`config.mk`:
```
export PLATFORM = ihp-sg13g2
export DESIGN_NAME = ssd_scan_ctrl
export DESIGN_NICKNAME = d
export VERILOG_FILES = /design/src/rtl/ssd_pkg.sv /design/src/rtl/scan_tick_gen.sv /design/src/rtl/ssd_scan_ctrl.sv
export SDC_FILE = /design/constraint.sdc
export NUM_CORES = 1
export LEC_CHECK = 0
export BUFFER_PORTS_ARGS = -buffer_cell sg13g2_buf_4
export CORE_MARGIN = 25
export CORE_UTILIZATION = 52
export DETAILED_ROUTE_END_ITERATION = 6
export PLACE_DENSITY = 0.9
export SYNTH_ARGS = -nofsm -noshare
export SYNTH_HDL_FRONTEND = slang
export SYNTH_HIERARCHICAL = 1
export SYNTH_SLANG_ARGS = --single-unit
```
`constraint.sdc`:
```
create_clock -name clk -period 1.8 [get_ports clk]
set_clock_uncertainty 0.05 [all_clocks]
set_input_delay 0.09 -clock clk [delete_from_list [all_inputs] [get_ports clk]]
set_output_delay 0.09 -clock clk [all_outputs]
set_load 0.005 [all_outputs]
```
`src/rtl/ssd_pkg.sv`:
```
// Shared constants and helpers for the seven-segment scan controller.
package ssd_pkg;

    localparam logic [3:0] SSD_DIGIT_OFF    = 4'b1111;
    localparam int         SSD_NDIG         = 4;
    localparam int         SSD_IDX_W        = $clog2(SSD_NDIG);
    localparam int         SCAN_DIV_DEFAULT = 100000;

    // One-hot-low enable mask for digit position idx.
    function automatic logic [3:0] ssd_digit_mask(input logic [SSD_IDX_W-1:0] idx);
        return ~(4'b0001 << idx);
    endfunction

endpackage

```
`src/rtl/scan_tick_gen.sv`:
```
// Prescaler for the digit scan: one-cycle tick every DIV enabled clocks.
module scan_tick_gen #(
    parameter int DIV = 4
) (
    input  logic clk,
    input  logic rst_n,
    input  logic en,
    output logic tick
);

    localparam int            W    = (DIV > 1) ? $clog2(DIV) : 1;
    localparam logic [W-1:0]  LAST = W'(DIV - 1);

    logic [W-1:0] presc;

    assign tick = en && (presc == LAST);

    always_ff @(posedge clk or negedge rst_n) begin
        if (!rst_n) begin
            presc <= '0;
        end else if (en) begin
            presc <= tick ? '0 : presc + 1'b1;
        end
    end

endmodule

```
`src/rtl/ssd_scan_ctrl.sv`:
```
// Four-digit BCD scan multiplexer with per-frame capture and leading-zero blanking.
module ssd_scan_ctrl
    import ssd_pkg::*;
#(
    parameter int SCAN_DIV = SCAN_DIV_DEFAULT
) (
    input  logic        clk,
    input  logic        rst_n,
    input  logic        en,
    input  logic [15:0] bcd_in,
    input  logic [3:0]  dp_in,
    input  logic        blank_lz,
    output logic [3:0]  bin_out,
    output logic        dp_out,
    output logic [3:0]  d
);

    logic                 tick;
    logic                 wrap;
    logic                 was_off;
    logic                 blank;
    logic [SSD_IDX_W-1:0] idx;
    logic [SSD_IDX_W-1:0] idx_next;
    logic [SSD_IDX_W-1:0] sel_idx;
    logic [15:0]          snap;
    logic [15:0]          frame;
    logic [3:0]           snap_dp;
    logic [3:0]           frame_dp;
    logic [3:0]           lz;
    logic [3:0]           digit;

    scan_tick_gen #(.DIV(SCAN_DIV)) u_tick (
        .clk  (clk),
        .rst_n(rst_n),
        .en   (en),
        .tick (tick)
    );

    // On a wrap tick the frame being captured is displayed immediately.
    always_comb begin
        idx_next = idx + 1'b1;
        wrap     = tick && (idx == SSD_IDX_W'(SSD_NDIG - 1));
        frame    = wrap ? bcd_in : snap;
        frame_dp = wrap ? dp_in : snap_dp;
        sel_idx  = tick ? idx_next : idx;
        digit    = frame[{sel_idx, 2'b00} +: 4];
        lz[3]    = (frame[15:12] == 4'h0);
        lz[2]    = lz[3] && (frame[11:8] == 4'h0);
        lz[1]    = lz[2] && (frame[7:4] == 4'h0);
        lz[0]    = 1'b0;
        blank    = blank_lz && lz[sel_idx];
    end

    always_ff @(posedge clk or negedge rst_n) begin
        if (!rst_n) begin
            idx     <= SSD_IDX_W'(SSD_NDIG - 1);
            snap    <= '0;
            snap_dp <= '0;
            bin_out <= '0;
            dp_out  <= 1'b0;
            d       <= SSD_DIGIT_OFF;
            was_off <= 1'b0;
        end else if (!en) begin
            d       <= SSD_DIGIT_OFF;
            dp_out  <= 1'b0;
            was_off <= 1'b1;
        end else begin
            was_off <= 1'b0;
            if (tick) begin
                idx     <= idx_next;
                bin_out <= digit;
                if (wrap) begin
                    snap    <= bcd_in;
                    snap_dp <= dp_in;
                end
            end
            if (tick || was_off) begin
                d      <= blank ? SSD_DIGIT_OFF : ssd_digit_mask(sel_idx);
                dp_out <= frame_dp[sel_idx] && !blank;
            end
        end
    end

endmodule

```
==> flow_metrics.tcl, run 1 <==
set metrics [dict create \
    diodes 0 \
    final_hold_viol_count 0 \
    synth_comb_area_leader "simple AND/OR/NAND/NOR gates" \
    finalPower_mw 2.16 \
    path_class "reg -> reg" \
    relSlewSlack_pct 89.3 \
    antenna_left 0 \
    cp.arrival_ns 1.78 \
    syn_nets 253 \
    cp_cell_sequence "nand4_1 > or3_1 > nor4_2 > buf_8 > buf_1 > mux2_1 > mux4_1 > mux2_1" \
    finalSetupViolations 0 \
    clk_pin_slew_ns 0.05 \
    synth_xor_area_share_pct 4.21 \
    power_frac_seq_pct 72.1 \
    synthToLayoutAreaGrowth_pct 22.6 \
    clk_path_buf_depth 2 \
    first_pass_iters 4 \
    initial_core_util_pct 53.6 \
    clock.fmax_mhz 583 \
    finalCritPeriodShare_pct 95.3 \
    port_buffers 32 \
    fillers 383 \
    mostFrequentLayoutCell "dfrbpq_1" \
    io_pins 33 \
    fin_nets 336 \
    htreeDepth 3 \
    cp_max_fo 7 \
    grt.total_usage_pct 5.97 \
    critPathTopFamily "multiplexers" \
    start_kind "flop" \
    vdd_drop_max_v 0.00419 \
    gp_congestion 0.482 \
    p_leak_nw 220 \
    wirelength_um 8560 \
    max_cap_viol_count 0 \
    syn_inst 229 \
    insertion_delay_ns 0.23 \
    power.switching_mw 0.363 \
    seq_area_frac_synth_pct 51.4 \
    rows 24 \
    status "complete, no violations" \
    p_comb_share_pct 9.2 \
    synth_area_sq_mm 0.00448 \
    hp-class "in -> reg" \
    synth-compound-area-share_pct 6.76 \
    crit_buf_inv 2 \
    num_vias 2006 \
    die_w_um 143 \
    die-area_sq_mm 0.0204 \
    final.setup.tns_ns 0 \
    design_area_sq_mm 0.00549 \
    critPathRequiredTime_ns 1.86 \
    viasPerCell 6.45 \
    cts_tree "built" \
    drv_slew 0 \
    synth_simple_gate_area_share_pct 18.9 \
    slowest_delay_ns 0.24 \
    yosysWarnings 4 \
    most-common-layout-cells "dfrbpq_1 (47), buf_4 (41), mux2_1 (26)" \
    grt_max_degree 9 \
    dp_hpwl_um 6550 \
    ys_seq_elements 47 \
    wl_per_cell_um 27.5 \
    synth_area_per_cell_sq_um 19.6 \
    drc 0 \
    die_h_um 143 \
    p_int_mw 1.79 \
    cts_buffers 9 \
    placed_area_sq_mm 0.00501 \
    cp_common_cell "mux2_1" \
    synthDistinctLibCells 33 \
    slowest_stage "dfrbpq_1" \
    swShare_pct 16.9 \
    p_clk_share_pct 18.7 \
    drive_gt1_share_pct 16.7 \
    rsz0062_at_grt "false" \
    drv_fanout 0 \
    cp-end-kind "flop" \
    clock-sinks 47 \
    power_density_mw_per_mm2 392 \
    grt_pass1_vias 2019 \
    core_area_sq_mm 0.00836 \
    cts_root_buf "buf_4" \
    antenna_found_initial 0 \
    taps 0 \
    drt_iter0_markers 116 \
    grt-ovfl-total 0 \
    grt_first_pass_wirelength_um 13300 \
    max_slew.worst_pin.slew_ns 0.268 \
    fin_crit_ns 1.72 \
    synthMuxAreaShare_pct 13.9 \
]
==> power by group through the flow <==
stage / combinational [mW] / clock [mW] / sequential (mW)
3_3_place_gp: 0.159 / 0 / 1.57
2_1_floorplan: 0.0730 / 0 / 1.57
4_1_cts: 0.189 / 0.411 / 1.55
3_5_place_dp: 0.169 / 0 / 1.57
6_report: 0.198 / 0.403 / 1.55
5_1_grt: 0.214 / 0.450 / 1.56
==> path summary, 6_finish.rpt <==
| path | start | end | slack, ns | cells after the start |
|---|---|---|---|---|
| max in group asynchronous | rst_n | snap_dp[1] | 0.80 | 4 |
| setup reg to reg | u_tick/presc[7] | bin_out[1] | 0.08 | 8 |
| hold reg to reg | d[3] | d[3] | 0.23 | 2 |
| setup / recovery | u_tick/presc[7] | bin_out[1] | 0.08 | 8 |
| hold / removal | en | was_off | 0.01 | 2 |
| min in group asynchronous | rst_n | bin_out[3] | 0.38 | 2 |
==> area by class of cell <==
type	instances	area, sq um	share of cell area (%)
clock buffer	9	131	2.38
clock inverter	1	5.44	0.0991
inverter	15	81.6	1.49
multi-input combinational	160	1970	35.9
sequential	47	2300	41.9
timing repair buffer	79	1000	18.2
==> synthesized netlist by cell type <==
library cell	n	area [sq um]
xor2_1	4	58.1
buf_4	1	14.5
mux4_1	4	152
a22oi_1	2	21.7
nor2_1	9	65.3
nand2_1	18	131
or3_1	2	25.4
nor2b_1	1	9.07
nand3_1	10	90.7
and3_1	2	25.4
a21oi_1	9	81.6
nand4_1	5	54.4
nand3b_1	1	12.7
a21o_1	1	12.7
and4_1	4	58.1
o21ai_1	19	172
or4_1	1	14.5
inv_1	15	81.6
buf_2	3	27.2
nand2b_1	6	54.4
nor3_1	5	45.4
and2_1	5	45.4
a221oi_1	1	14.5
dfrbpq_1	47	2300
nor4_2	3	65.3
nor4_1	10	109
mux2_1	26	472
nand2b_2	1	14.5
buf_8	2	47.2
xnor2_1	9	131
nand2_2	1	10.9
nor3_2	1	16.3
buf_16	1	45.4
==> stage by stage <==
step	hold WS [ns]	util, %	cells	setup WS [ns]
final	0.0128	65.7	311	0.0849
after global routing	0.000676	65.7	311	0.00210
after CTS	0.00295	64.5	304	0.0333
after detailed placement	0.209	59.9	279	-0.0653
after global placement	0.206	59.9	279	0.0896
after floorplan	0.113	-	229	0.00897
==> flip-flops by register name (all words and copies together), names as in the netlist <==
register,flops
snap,14
dp_out,1
idx,2
snap_dp,4
u_tick/presc,17
d,4
was_off,1
bin_out,4
==> routing by layer <==
| metal | vias up | wire, um | part of all wire [%] | global-route usage (%) |
|---|---|---|---|---|
| Metal1 | 1025 | - | - | - |
| Metal5 | - | 0 | 0 | 0 |
| Metal4 | 0 | 517 | 6.0 | 0.0232 |
| Metal2 | 896 | 4800 | 56 | 16.4 |
| Metal3 | 85 | 3240 | 38 | 8.40 |
==> timing repair <==
| action | CTS | global route |
|---|---|---|
| resized for setup | 0 | 1 |
| endpoints found under the setup margin | 25 | 26 |
| setup buffers | 1 | 2 |
| pin swaps | 1 | 2 |
| hold buffers | 14 | 5 |
| hold endpoints to repair | 14 | 8 |
==> logic make-up (layout without fill, tap and decap cells) <==
logic type                count (synthesis)  in the layout
muxes                                    30             30
xor gates and xnor gates                 13             13
AOI/OAI and AO/OA                        32             32
and+or+nand+nor                          85             85
buffers and inverters                    22            104
DFF                                      47             47
Note: power is estimated with default switching activity, not from simulation.
==> run 2, diff against run 1 <==
--- a/config.mk
+++ b/config.mk
@@ -7,7 +7,7 @@
 export LEC_CHECK = 0
 export BUFFER_PORTS_ARGS = -buffer_cell sg13g2_buf_4
 export CORE_MARGIN = 25
-export CORE_UTILIZATION = 52
+export CORE_UTILIZATION = 55
 export DETAILED_ROUTE_END_ITERATION = 6
 export PLACE_DENSITY = 0.9
 export SYNTH_ARGS = -nofsm -noshare
==> constraint.sdc (replaced) <==
create_clock -name clk -period 2.15 [get_ports clk]
set_clock_uncertainty 0.05 [all_clocks]
set_input_delay 0.1075 -clock clk [delete_from_list [all_inputs] [get_ports clk]]
set_output_delay 0.1075 -clock clk [all_outputs]
set_load 0.005 [all_outputs]
==> run 2 against run 1 <==
Critical path depth is 2 higher. Clock-buffer cell count is the same. Die area decreased by 3.6%. Register-to-register slack improved by 0.16 ns. Cell area down 2.6%. Power fell by 17%. Non-clock buffer count shrank 15. Critical endpoint is now bin_out[0].
==> flow_metrics.tcl, run 2 (same netlist as run 1, synthesis figures left out) <==
set metrics [dict create \
    status "complete, no violations" \
    initial_core_util_pct 57.4 \
    p_comb_share_pct 7.5 \
    clk_path_buf_depth 2 \
    cts_root_buf "buf_4" \
    diodes 0 \
    wirelength_um 7900 \
    die_w_um 140 \
    port_buffers 32 \
    largest_reg_flops 17 \
    relSlewSlack_pct 84.9 \
    mostFrequentLayoutCell "dfrbpq_1" \
    p_int_mw 1.49 \
    cp_max_fo 7 \
    seqCellArea_sq_mm 0.00230 \
    cp_cell_sequence "dlygate4sd3_1 > buf_4 > nand4_1 > or3_1 > nor4_2 > buf_1 > buf_1 > mux2_1 > mux4_1 > mux2_1" \
    antenna_found_initial 0 \
    taps 0 \
    clk_pin_slew_ns 0.04 \
    finalSetupViolations 0 \
    power_density_mw_per_mm2 333 \
    fin_nets 321 \
    multi_input_area_sq_mm 0.00197 \
    regMostFlops "u_tick/presc" \
    antenna_left 0 \
    power.switching_mw 0.291 \
    grt_use_metal3_pct 9.12 \
    start_kind "input pin" \
    core_area_sq_mm 0.00780 \
    htreeDepth 3 \
    setup_ws_ns 0.161 \
    wl_per_cell_um 26.7 \
    swShare_pct 16.4 \
    die_h_um 140 \
    grt_pass1_vias 1966 \
    clock.fmax_mhz 503 \
    slowest_stage "dlygate4sd3_1" \
    first_pass_iters 4 \
    drv_slew 0 \
    gp_congestion 0.486 \
    p_leak_nw 192 \
    drc 0 \
    cp-end-kind "flop" \
    grt-ovfl-total 0 \
    finalCritPeriodShare_pct 92.5 \
    place_ws_ns 0.196 \
    rows 23 \
    power_frac_seq_pct 73.7 \
    grt_first_pass_wirelength_um 12400 \
    busiest_layer "Metal2" \
    cp.arrival_ns 2.05 \
    final.setup.tns_ns 0 \
    grt.total_usage_pct 5.73 \
    rsz0062_at_grt "false" \
    gr-usage-metal4_pct 0 \
    slowest_delay_ns 0.35 \
    dp_hpwl_um 5930 \
    critPathRequiredTime_ns 2.21 \
    hp-class "in -> reg" \
    insertion_delay_ns 0.23 \
    cts_buffers 9 \
    max_slew.worst_pin.slew_ns 0.378 \
    final_hold_viol_count 0 \
    drive_gt1_share_pct 16.9 \
    cts_tree "built" \
    most-common-layout-cells "dfrbpq_1 (47), buf_4 (41), mux2_1 (26)" \
    grt_max_degree 9 \
    p_clk_share_pct 18.8 \
    reg_top3 "u_tick/presc x17, snap x14" \
    io_pins 33 \
    drt_iter0_markers 104 \
    grt_use_metal2_pct 14.4 \
    fillers 349 \
    path_class "in -> reg" \
    die-area_sq_mm 0.0197 \
    synthToLayoutAreaGrowth_pct 19.4 \
    clock-sinks 47 \
    viasPerCell 6.41 \
    fin_crit_ns 1.99 \
    drv_fanout 0 \
    max_cap_viol_count 0 \
    vdd_drop_max_v 0.00303 \
    num_vias 1896 \
]
## run 2: changes by cell type in the layout (fill, tap and decap cells not counted), sizes merged
cell         change
buf             -10
dlygate4sd3      -5
## run 2: area by class of cell
class / instances / share of cell area (%)
Sequential cell: 47 / 43.0
Multi-Input combinational cell: 160 / 36.9
Timing Repair Buffer: 64 / 16.0
Clock buffer: 9 / 2.44
Inverter: 15 / 1.53
Clock inverter: 1 / 0.102
## run 2: path summary, 6_finish.rpt
check / end / from / slack [ns] / cells after the start
hold / removal: snap[6] / bcd_in[6] / 0.02 / 2
max in group asynchronous: u_tick/presc[7] / rst_n / 1.49 / 3
hold reg to reg: d[2] / d[2] / 0.24 / 2
setup / recovery: bin_out[0] / en / 0.16 / 10
min in group asynchronous: snap[12] / rst_n / 0.03 / 1
setup reg to reg: bin_out[0] / u_tick/presc[9] / 0.24 / 8
## run 2: metrics by stage
| step | power, mW | instances | instance area, sq um | utilization, % | hold WS [ns] |
|---|---|---|---|---|---|
| after floorplan | 1.37 | 229 | 4480 | - | 0.131 |
| after global placement | 1.44 | 272 | 4980 | 63.8 | 0.216 |
| after detailed placement | 1.44 | 272 | 4980 | 63.8 | 0.224 |
| after CTS | 1.77 | 286 | 5180 | 66.3 | 0.00132 |
| after global routing | 1.85 | 296 | 5350 | 68.6 | 0.000694 |
| final | 1.78 | 296 | 5350 | 68.6 | 0.0212 |
## run 2: worst max-delay path: cells and delay by family
kind | cells | cell delay (ns)
buffers and inverters | 4 | 0.82
multiplexers | 3 | 0.53
AND/OR/NAND/NOR | 3 | 0.58
## run 2: power groups by stage
stage	clock (mW)	combinational, mW	sequential (mW)
floorplan	0	0.0596	1.31
global placement	0	0.111	1.33
detailed placement	0	0.114	1.33
CTS	0.344	0.119	1.31
global route	0.382	0.147	1.32
finish	0.335	0.133	1.31
## run 2: what timing repair did
action                                 4_1_cts  5_1_grt
hold buffers                                 4       10
gates resized for setup                      0        1
setup endpoints to repair                    0        1
setup buffers                                0        0
endpoints found under the hold margin        4       10
## run 2: metal layers
| metal | vias to the layer above | wire, um |
|---|---|---|
| Metal5 | - | 21 |
| Metal4 | 3 | 161 |
| Metal3 | 33 | 3610 |
| Metal2 | 863 | 4110 |
| Metal1 | 997 | - |
==> run 3, diff against run 2 <==
==> constraint.sdc (replaced) <==
create_clock -name clk -period 2.34 [get_ports clk]
set_clock_uncertainty 0.05 [all_clocks]
set_input_delay 0.117 -clock clk [delete_from_list [all_inputs] [get_ports clk]]
set_output_delay 0.117 -clock clk [all_outputs]
set_load 0.005 [all_outputs]
==> run 3 against run 2 <==
Clock power is 8.4% lower. Sequential power fell by 8%. Power decreased by 8.9%. Clock-buffer cell count unchanged. First-iteration DRC count rose by 38%. Sequential share of layout area is 1.8 points higher. Worst hold slack worse by 0.012 ns. Core utilization is 2.7 points lower. Flip-flop and latch count did not move. Die area did not move. Combinational power is 18% lower. Register-to-register slack lost 0.02 ns. Critical endpoint is now dp_out.
==> flow_metrics.tcl, run 3 (same netlist as run 1, synthesis figures left out) <==
set metrics [dict create \
    status "complete, no violations" \
    dp_hpwl_um 5890 \
    largest_reg_flops 17 \
    reg_top3 "u_tick/presc x17, snap x14" \
    postCtsHoldBufs 2 \
    finalCritPeriodShare_pct 90.6 \
    wl_metal3_um 3510 \
    vdd_drop_max_v 0.00265 \
    cts_tree "built" \
    final_core_util_pct 65.8 \
    grt_pass1_vias 1896 \
    gp_congestion 0.486 \
    metal4WireLength_um 244 \
    p_comb_share_pct 6.7 \
    swShare_pct 16.4 \
    p_clk_share_pct 18.9 \
    r2r-start "u_tick/presc[7]" \
    p_leak_nw 199 \
    hp-class "in -> reg" \
    cts_resized 0 \
    taps 0 \
    cts_root_buf "buf_4" \
    drc 0 \
    power_density_mw_per_mm2 316 \
    hold_path_depth 2 \
    regMostFlops "u_tick/presc" \
    routedLengthmetal2_um 3790 \
    viasPerCell 6.57 \
    drt_iter0_markers 144 \
    cp_max_fo 8 \
    core_area_sq_mm 0.00780 \
    holdPathEnd "u_tick/presc[0]" \
    drv_fanout 0 \
    drive_gt1_share_pct 17.4 \
    finalSetupViolations 0 \
    clk_pin_slew_ns 0.04 \
    mostFrequentLayoutCell "dfrbpq_1" \
    power_frac_seq_pct 74.3 \
    drv_slew 0 \
    cts_buffers 9 \
    synthToLayoutAreaGrowth_pct 14.7 \
    grt-ovfl-total 0 \
    max_cap_viol_count 0 \
    die-area_sq_mm 0.0197 \
    p_int_mw 1.36 \
    critPathRequiredTime_ns 2.41 \
    wirelength_um 7550 \
    whs_ns 0.00930 \
    rows 23 \
    final.setup.tns_ns 0 \
    clock-sinks 47 \
    clock.fmax_mhz 472 \
    antenna_found_initial 0 \
    fin_nets 307 \
    diodes 0 \
    start_kind "flop" \
    num_vias 1853 \
    first_pass_iters 5 \
    max_slew.worst_pin.slew_ns 0.429 \
    antenna_left 0 \
    cp-end-kind "flop" \
    grt_max_degree 9 \
    grt_first_pass_wirelength_um 12100 \
    cts_setup_buffers 0 \
    io_pins 33 \
    min_from "en" \
    port_buffers 32 \
    die_w_um 140 \
    r2r_cells 10 \
    most-common-layout-cells "dfrbpq_1 (47), buf_4 (41), mux2_1 (26)" \
    power.switching_mw 0.266 \
    finalPower_mw 1.62 \
    htreeDepth 3 \
    path_class "reg -> reg" \
    insertion_delay_ns 0.23 \
    wl_per_cell_um 26.8 \
    ff2ff_setup_slack_ns 0.22 \
    final_hold_viol_count 0 \
    grt.total_usage_pct 5.53 \
    relSlewSlack_pct 82.9 \
    cp.arrival_ns 2.19 \
    initial_core_util_pct 57.4 \
    clk_path_buf_depth 2 \
    r2r_end "dp_out" \
    die_h_um 140 \
    fin_crit_ns 2.12 \
    rsz0062_at_grt "false" \
]
==> run 3: cell types whose count changed in the layout (fill, tap and decap cells not counted), sizes merged <==
cell	change
buf	-3
dlygate4sd3	-11
==> run 3: cell type report <==
class	count	area [sq um]
Multi-Input combinational cell	160	1960
Sequential cell	47	2300
Fill cell	371	2670
Timing Repair Buffer	50	655
Clock buffer	9	131
Clock inverter	1	5.44
Inverter	15	81.6
==> run 3: metal layers <==
layer | track usage (%) | share of wire [%] | vias up
Metal5 | 0 | 0 | -
Metal4 | 0.0706 | 3.2 | 0
Metal3 | 8.83 | 47 | 35
Metal2 | 13.8 | 50 | 850
Metal1 | - | - | 968
==> run 3: how the worst max path moves through the flow <==
stage          cells after the start              from  slack [ns]      end
3_5_place_dp                      10   u_tick/presc[7]        0.26   dp_out
3_3_place_gp                      10   u_tick/presc[9]        0.37   dp_out
2_1_floorplan                      8  u_tick/presc[16]        0.35  snap[9]
4_1_cts                           10   u_tick/presc[7]        0.25   dp_out
5_1_grt                           10   u_tick/presc[7]        0.03   dp_out
6_report                          10   u_tick/presc[7]        0.22   dp_out
==> run 3: through the flow <==
stage / setup WS, ns / cell area (sq um) / std cells
after floorplan: 0.352 / 4480 / 229
after global placement: 0.365 / 4950 / 269
after detailed placement: 0.258 / 4950 / 269
after CTS: 0.247 / 5120 / 281
after global routing: 0.0276 / 5140 / 282
final: 0.220 / 5140 / 282
==> run 3: worst max-delay path: stages (launching register included) <==
cell	delay, ns
dfrbpq_1	0.23
nand4_1	0.21
or3_1	0.25
nor4_1	0.21
buf_1	0.24
buf_1	0.22
nand2b_1	0.11
a21oi_1	0.12
nor4_1	0.14
a221oi_1	0.12
a21o_1	0.12
==> run 3: power by group through the flow <==
stage,registers [mW],logic [mW],clock network (mW)
floorplan,1.21,0.0548,0
finish,1.21,0.109,0.307
CTS,1.20,0.109,0.313
detailed placement,1.22,0.106,0
global placement,1.22,0.103,0
global route,1.21,0.123,0.341
